===== config.mk =====
export PLATFORM = asap7
export DESIGN_NAME = pixel_stream_ctl
export DESIGN_NICKNAME = d
export VERILOG_FILES = /design/src/rtl/pixel_stream_pkg.sv /design/src/rtl/bit_shifter.sv /design/src/rtl/pixel_stream_ctl.sv
export SDC_FILE = /design/constraint.sdc
export NUM_CORES = 1
export LEC_CHECK = 0
export ABC_CLOCK_PERIOD_IN_PS = 940
export BUFFER_PORTS_ARGS = -buffer_cell BUFx2_ASAP7_75t_R
export CORE_MARGIN = 1
export CORE_UTILIZATION = 40
export CORNER = TC
export CTS_CLUSTER_DIAMETER = 30
export DETAILED_ROUTE_END_ITERATION = 10
export SLEW_MARGIN = 20
export SYNTH_ARGS = -nofsm -noshare
export SYNTH_HDL_FRONTEND = slang
export SYNTH_SLANG_ARGS = --single-unit

===== constraint.sdc =====
# times in ps, capacitances in fF
create_clock -name clk_i -period 940 [get_ports clk_i]
set_input_delay 47 -clock clk_i [delete_from_list [all_inputs] [get_ports clk_i]]
set_output_delay 47 -clock clk_i [all_outputs]
set_load 2 [all_outputs]

===== src/rtl/pixel_stream_pkg.sv =====
// ----------------------------------------------------------------------------
// pixel_stream_pkg
// Shared types and helpers for pixel_stream_ctl.
//   state_t    : controller FSM state encoding (IDLE, READ, SEND, LATCH)
//   word_fields_t / split_word : split a frame-RAM word {next_addr, pixel}
//                into its link and pixel fields for given field widths.
// ----------------------------------------------------------------------------
package pixel_stream_pkg;

    typedef enum logic [1:0] {
        IDLE  = 2'd0,
        READ  = 2'd1,
        SEND  = 2'd2,
        LATCH = 2'd3
    } state_t;

    // Widest RAM word the helper handles (ADDR_W <= 32, PIX_W <= 32).
    localparam int unsigned WORD_MAX_W = 64;

    typedef struct packed {
        logic [31:0] link;
        logic [31:0] pix;
    } word_fields_t;

    // Pixel occupies the low pix_w bits, the link the addr_w bits above it.
    function automatic word_fields_t split_word(input logic [WORD_MAX_W-1:0] word,
                                                input int unsigned          pix_w,
                                                input int unsigned          addr_w);
        word_fields_t           f;
        logic [WORD_MAX_W-1:0]  pix_mask;
        logic [WORD_MAX_W-1:0]  link_mask;
        pix_mask  = ~({WORD_MAX_W{1'b1}} << pix_w);
        link_mask = ~({WORD_MAX_W{1'b1}} << addr_w);
        f.pix     = 32'(word & pix_mask);
        f.link    = 32'((word >> pix_w) & link_mask);
        return f;
    endfunction

endpackage


===== src/rtl/bit_shifter.sv =====
// ----------------------------------------------------------------------------
// bit_shifter
// Holds one pixel and presents it MSB-first, one bit per accepted handshake.
//   clk_i, rst_n_i : clock, synchronous active-low reset
//   load_i         : capture pix_i and point at bit PIX_W-1
//   pix_i          : pixel word to serialise
//   vld_i, rdy_i   : bit handshake; index advances on vld_i & rdy_i
//   bit_o          : currently selected pixel bit
//   last_o         : index is 0 (LSB is being presented)
// Valid/ready: a bit is consumed only on a cycle where vld_i and rdy_i are
// both high; otherwise the index and the held pixel stay put, so bit_o is
// stable for as long as the consumer stalls.
// ----------------------------------------------------------------------------
module bit_shifter #(
    parameter int PIX_W = 24
) (
    input  logic             clk_i,
    input  logic             rst_n_i,
    input  logic             load_i,
    input  logic [PIX_W-1:0] pix_i,
    input  logic             vld_i,
    input  logic             rdy_i,
    output logic             bit_o,
    output logic             last_o
);

    localparam int IDX_W = $clog2(PIX_W);
    localparam logic [IDX_W-1:0] IDX_MSB = IDX_W'(PIX_W - 1);
    localparam logic [IDX_W-1:0] IDX_ONE = IDX_W'(1);

    logic [PIX_W-1:0] pix_q;
    logic [IDX_W-1:0] idx_q;

    always_ff @(posedge clk_i) begin
        if (!rst_n_i) begin
            pix_q <= '0;
            idx_q <= '0;
        end else if (load_i) begin
            pix_q <= pix_i;
            idx_q <= IDX_MSB;
        end else if (vld_i && rdy_i && (idx_q != '0)) begin
            idx_q <= idx_q - IDX_ONE;
        end
    end

    assign bit_o  = pix_q[idx_q];
    assign last_o = (idx_q == '0);

endmodule


===== src/rtl/pixel_stream_ctl.sv =====
// ----------------------------------------------------------------------------
// pixel_stream_ctl
// Walks a linked list of {next_addr, pixel} words in frame RAM and streams
// each pixel MSB-first to the bit-code generator, then enforces a latch gap.
//   clk_i, rst_n_i  : clock, synchronous active-low reset
//   frame_start_i   : 1-cycle pulse, start a frame at start_addr_i
//   start_addr_i    : first word address (link value 0 ends a list, but
//                     address 0 is a legal first word)
//   ram_rd_addr_o   : RAM read address
//   ram_rd_data_i   : RAM word {next_addr, pixel}, RD_LAT cycles after addr
//   bit_vld_o/bit_data_o/bit_rdy_i : bit stream handshake
//   busy_o          : high from accepted start to end of latch gap
//   frame_done_o    : 1-cycle pulse when the latch gap completes
//   err_o           : (PIXEL_STREAM_CTL_LOOP_GUARD_EN only) 1-cycle pulse
//                     when a frame is dropped for exceeding MAX_PIX words
// Valid/ready: a bit transfers on a cycle with bit_vld_o & bit_rdy_i; while
// bit_vld_o is high and bit_rdy_i low, bit_vld_o and bit_data_o hold.
// Starts arriving while busy land in a one-deep pending slot (last wins) and
// are served directly out of the final latch cycle.
// Optional feature macro: PIXEL_STREAM_CTL_LOOP_GUARD_EN.
// ----------------------------------------------------------------------------
module pixel_stream_ctl
    import pixel_stream_pkg::*;
#(
    parameter int PIX_W     = 24,
    parameter int ADDR_W    = 8,
    parameter int RD_LAT    = 1,
    parameter int LATCH_CYC = 4000
`ifdef PIXEL_STREAM_CTL_LOOP_GUARD_EN
    ,
    parameter int MAX_PIX   = 2**ADDR_W
`endif
) (
    input  logic                    clk_i,
    input  logic                    rst_n_i,
    input  logic                    frame_start_i,
    input  logic [ADDR_W-1:0]       start_addr_i,
    output logic [ADDR_W-1:0]       ram_rd_addr_o,
    input  logic [ADDR_W+PIX_W-1:0] ram_rd_data_i,
    output logic                    bit_vld_o,
    output logic                    bit_data_o,
    input  logic                    bit_rdy_i,
    output logic                    busy_o,
    output logic                    frame_done_o
`ifdef PIXEL_STREAM_CTL_LOOP_GUARD_EN
    ,
    output logic                    err_o
`endif
);

    localparam int LAT_W = $clog2(LATCH_CYC + 1);
    localparam logic [LAT_W-1:0] LAT_LAST = LAT_W'(LATCH_CYC - 1);
    localparam logic [LAT_W-1:0] LAT_ONE  = LAT_W'(1);
    // READ spans RD_LAT+1 cycles: address out, RAM register(s), capture.
    localparam logic [1:0]       RD_LAST  = 2'(RD_LAT);

    state_t              state_q, state_d;
    logic [ADDR_W-1:0]   addr_q;
    logic [ADDR_W-1:0]   link_q;
    logic [1:0]          rd_cnt_q;
    logic [LAT_W-1:0]    latch_cnt_q;
    logic                pend_vld_q;
    logic [ADDR_W-1:0]   pend_addr_q;
    logic                done_q;

    logic                load_pix;
    logic                enter_read;
    logic [ADDR_W-1:0]   read_addr;
    logic                latch_end;
    logic                sh_bit;
    logic                sh_last;

    word_fields_t        fields;
    logic                unused_fields;

    assign fields        = split_word(WORD_MAX_W'(ram_rd_data_i), PIX_W, ADDR_W);
    assign unused_fields = ^fields;

`ifdef PIXEL_STREAM_CTL_LOOP_GUARD_EN
    localparam int PC_W = $clog2(MAX_PIX + 1);
    localparam logic [PC_W-1:0] PIX_MAX_C = PC_W'(MAX_PIX);
    localparam logic [PC_W-1:0] PC_ONE    = PC_W'(1);

    logic [PC_W-1:0] pix_cnt_q;
    logic            err_q;
    logic            guard_trip;
    logic            new_frame;

    // Entering READ from IDLE or LATCH is a frame start; from SEND it is a link.
    assign new_frame = enter_read && (state_q != SEND);
`endif

    // ---------------- FSM: state register ----------------
    always_ff @(posedge clk_i) begin
        if (!rst_n_i) begin
            state_q <= IDLE;
        end else begin
            state_q <= state_d;
        end
    end

    // ---------------- FSM: next state and control ----------------
    always_comb begin
        state_d    = state_q;
        load_pix   = 1'b0;
        enter_read = 1'b0;
        read_addr  = addr_q;
        latch_end  = 1'b0;
`ifdef PIXEL_STREAM_CTL_LOOP_GUARD_EN
        guard_trip = 1'b0;
`endif
        case (state_q)
            IDLE: begin
                if (frame_start_i) begin
                    state_d    = READ;
                    enter_read = 1'b1;
                    read_addr  = start_addr_i;
                end
            end
            READ: begin
                if (rd_cnt_q == RD_LAST) begin
                    state_d  = SEND;
                    load_pix = 1'b1;
                end
            end
            SEND: begin
                if (bit_rdy_i && sh_last) begin
                    if (link_q == '0) begin
                        state_d = LATCH;
                    end
`ifdef PIXEL_STREAM_CTL_LOOP_GUARD_EN
                    else if (pix_cnt_q == PIX_MAX_C) begin
                        state_d    = LATCH;
                        guard_trip = 1'b1;
                    end
`endif
                    else begin
                        state_d    = READ;
                        enter_read = 1'b1;
                        read_addr  = link_q;
                    end
                end
            end
            LATCH: begin
                if (latch_cnt_q == LAT_LAST) begin
                    latch_end = 1'b1;
                    // A start in this very cycle beats an older pending one.
                    if (frame_start_i || pend_vld_q) begin
                        state_d    = READ;
                        enter_read = 1'b1;
                        read_addr  = frame_start_i ? start_addr_i : pend_addr_q;
                    end else begin
                        state_d = IDLE;
                    end
                end
            end
            default: state_d = IDLE;
        endcase
    end

    // ---------------- Datapath registers ----------------
    always_ff @(posedge clk_i) begin
        if (!rst_n_i) begin
            addr_q      <= '0;
            link_q      <= '0;
            rd_cnt_q    <= '0;
            latch_cnt_q <= '0;
            pend_vld_q  <= 1'b0;
            pend_addr_q <= '0;
            done_q      <= 1'b0;
        end else begin
            done_q      <= latch_end;
            rd_cnt_q    <= (state_q == READ)  ? rd_cnt_q + 2'd1       : 2'd0;
            latch_cnt_q <= (state_q == LATCH) ? latch_cnt_q + LAT_ONE : '0;
            if (enter_read) begin
                addr_q <= read_addr;
            end
            if (load_pix) begin
                link_q <= fields.link[ADDR_W-1:0];
            end
            if (latch_end) begin
                pend_vld_q <= 1'b0;
            end else if (frame_start_i && (state_q != IDLE)) begin
                pend_vld_q  <= 1'b1;
                pend_addr_q <= start_addr_i;
            end
        end
    end

`ifdef PIXEL_STREAM_CTL_LOOP_GUARD_EN
    always_ff @(posedge clk_i) begin
        if (!rst_n_i) begin
            pix_cnt_q <= '0;
            err_q     <= 1'b0;
        end else begin
            err_q <= guard_trip;
            if (new_frame) begin
                pix_cnt_q <= PC_ONE;
            end else if (enter_read) begin
                pix_cnt_q <= pix_cnt_q + PC_ONE;
            end
        end
    end

    assign err_o = err_q;
`endif

    bit_shifter #(
        .PIX_W (PIX_W)
    ) u_shifter (
        .clk_i   (clk_i),
        .rst_n_i (rst_n_i),
        .load_i  (load_pix),
        .pix_i   (fields.pix[PIX_W-1:0]),
        .vld_i   (bit_vld_o),
        .rdy_i   (bit_rdy_i),
        .bit_o   (sh_bit),
        .last_o  (sh_last)
    );

    assign bit_vld_o     = (state_q == SEND);
    assign bit_data_o    = bit_vld_o & sh_bit;
    assign busy_o        = (state_q != IDLE);
    assign frame_done_o  = done_q;
    assign ram_rd_addr_o = addr_q;

endmodule


==> results by group <==
Status
  – Status: finished, final reports clean

Finish
  – Fillers: 612
  – Design area: 55.54 µm²
  – Share of layout cells above drive strength 1: 46.72%
  – Multi-input logic area: 25.21 µm²
  – Fin nets: 450
  – Number of inserted diodes: 0
  – Register area: 20.70 µm²
  – Post-Layout Cell Count: 491
  – Area delta synth->final: 13.53%

Floorplan
  – Die height: 13.06 µm
  – DIE AREA: 170.5 µm²
  – FP Rows: 40
  – Initial Utilization: 41.12%
  – Core area: 119.0 µm²
  – # IOs: 56
  – Die Span X: 13.06 µm

Clock network
  – Worst skew pair latency: 63 ps
  – # hold bufs at CTS: 0
  – CTS buffer count: 9
  – CTS H-tree depth: 3
  – Root Buffer: BUFx4
  – Post-CTS setup buffer count: 0
  – Clock buffer depth: 2
  – Sink Count: 71
  – Clk slew on worst S/H paths: 23 ps
  – CTS-repair resized insts: 0
  – CTS tree: done

STA
  – Worst Tran Pin Value: 230.3 ps
  – RSZ-0062 raised after global routing: false
  – Fmax: 2.340 GHz
  – Minimum clock period: 427.3 ps
  – Count of final hold-check violations: 0
  – Final setup fails: 0
  – Fin crit share: 45.45%
  – Slew Limit Fails: 0
  – Slew margin rel.: 28.04%
  – Setup TNS: 0 ps
  – Final worst setup slack: 512.7 ps
  – Final Skew: 4.307 ps

Synthesis
  – Synth top cells by count: DFFHQNx1 (71), OA211x2 (56), NAND2x1 (53)
  – Post-Syn Instances: 364
  – Area contributors post-synth: DFFHQNx1 (42%), OA211x2 (13%), NAND2x1 (9.5%)
  – Yosys top cell area share: 42.32%
  – Ys flop type: DFFHQNx1
  – Register bit total from synthesis: 71
  – Register area share after synthesis: 42.32%
  – Synth cell types: 29
  – Mapped Avg Cell Area: 0.1344 µm²
  – Ys async rst share: 0%
  – Top-count cell post-synth: DFFHQNx1
  – Synth area leader: DFFHQNx1
  – Yosys warns: 1
  – Mapped cell area: 48.92 µm²
  – Syn Nets: 408

Critical path
  – Crit. End Element: primary output
  – CP max FO: 20
  – Kind of critical path: flip-flop to primary output
  – Worst path required time: 893 ps
  – Worst flop-to-flop path startpoint: state_q[1]$_SDFFE_PN0P_
  – Critical path arrival: 380 ps
  – CP Launch Type: flip-flop
  – CP Launch Point: u_shifter.idx_q[0]$_SDFFE_PN0P_

Detailed routing
  – Iteration-0 DRC Markers: 76
  – Vias: 3327
  – Total Wirelength: 880 µm
  – Post-route ant nets: 0
  – DRT Pass-1 Iters: 6
  – DRC viols: 0
  – Routed M2 length: 375 µm
  – DR vias/cell: 6.776
  – M3 wire length: 398 µm
  – WL per Instance: 1.792 µm
  – M4 wire len: 58 µm

GRT
  – Largest net degree at the start of global routing: 70
  – Vias in the first global route: 3293
  – Grt total ovfl: 0
  – GRT Overall Usage: 6.654%
  – First-pass GRT wire length: 1447 µm

Placed design
  – DP HPWL: 613.9 µm
  – Placed insts: 475
  – Routability-driven placement congestion ratio: 0.5291
  – # port buffers: 55
  – Dpl ws: 569.5 ps
  – Area of placed instances: 53.44 µm²

Pwr
  – Leak: 52.07 nW
  – Peak VDD IR: 0.002269 V
  – Power Density: 5271 nW/µm²

Worst hold path
  – Min-delay src: ram_rd_data_i[14]
  – Hold Crit Class: input port to flip-flop

Run
  – Max-Cap Viols: 0
## flip-flops by register name (all words and copies together), names as in the netlist
| name | cells |
|---|---|
| pend_addr_q | 8 |
| latch_cnt_q | 12 |
| pend_vld_q | 1 |
| frame_done_o | 1 |
| u_shifter.pix_q | 24 |
| link_q | 8 |
| ram_rd_addr_o | 8 |
| state_q | 2 |
| rd_cnt_q | 2 |
| u_shifter.idx_q | 5 |
## cells by family (layout without fill, tap and decap cells)
group / after synthesis / in the layout / synth area share (%)
AND/OR/NAND/NOR: 119 / 119 / 22.03
buffers and inverters: 50 / 97 / 6.140
flip-flops: 71 / 71 / 42.32
AO/OA/AOI/OAI: 118 / 118 / 27.54
XOR/XNOR: 6 / 6 / 1.967
## metrics by stage
step / power [mW] / utilization [%] / hold WS, ps
after floorplan: 0.2107 / - / 60.57
after global placement: 0.2246 / 44.91 / 62.74
after detailed placement: 0.2249 / 44.91 / 62.55
after CTS: 0.2940 / 46.68 / 11.89
after global routing: 0.3031 / 46.68 / 8.919
final: 0.2927 / 46.68 / 13.40
## critical path: stages, from the launching register on
cell	delay [ps]
DFFHQNx1	115
INVx1	62
AO21x1	36
AOI22x1	14
AND4x1	33
OA31x2	30
BUFx2	21
## layout make-up
class                      count  share of cell area (%)
multi-input combinational    243                   45.39
sequential                    71                   37.28
timing repair buffer          56                   7.377
tap                           80                   4.201
clock buffer                  16                   3.781
inverter                      25                   1.969
## final timing paths
check	to	slack [ps]	depth (start not counted)
min reg2reg	rd_cnt_q[0]$_SDFF_PN0_	63	1
min	u_shifter.pix_q[14]$_SDFFE_PN0P_	13	2
max	bit_data_o	513	6
max reg2reg	u_shifter.pix_q[17]$_SDFFE_PN0P_	553	5
## routing by layer
metal | global-route usage, % | vias up | share of wire, %
M4 | 2.452 | 50 | 6.6
M2 | 14.96 | 1770 | 43
M3 | 12.16 | 133 | 45
M6 | 0 | 0 | 0
M7 | 0 | - | 0
M5 | 3.295 | 0 | 5.3
M1 | - | 1374 | -
## power by group
part | internal, mW | switching (mW)
clock | 0.0409 | 0.0311
sequential | 0.114 | 0.0151
combinational | 0.0481 | 0.0434
## cell usage in the layout (no fill, tap or decap)
cell type	n
INVx1	25
BUFx10	1
AO221x1	1
OR4x2	1
BUFx4	9
AOI22x1	12
AO21x1	12
AND3x1	15
NOR2x2	1
AND5x1	1
OA211x2	56
OR4x1	1
NAND2x1	53
AND2x2	18
NOR2x1	3
OR5x1	3
OA31x2	1
XNOR2x2	3
AND4x1	8
BUFx2	56
DFFHQNx1	71
OA21x2	22
AO22x1	1
OR2x4	1
AO21x2	8
OR3x1	8
BUFx4f	4
BUFx3	1
OAI21x1	5
BUFx24	1
OR2x2	6
XOR2x2	3
No activity file was read; power rests on OpenSTA's default activity.
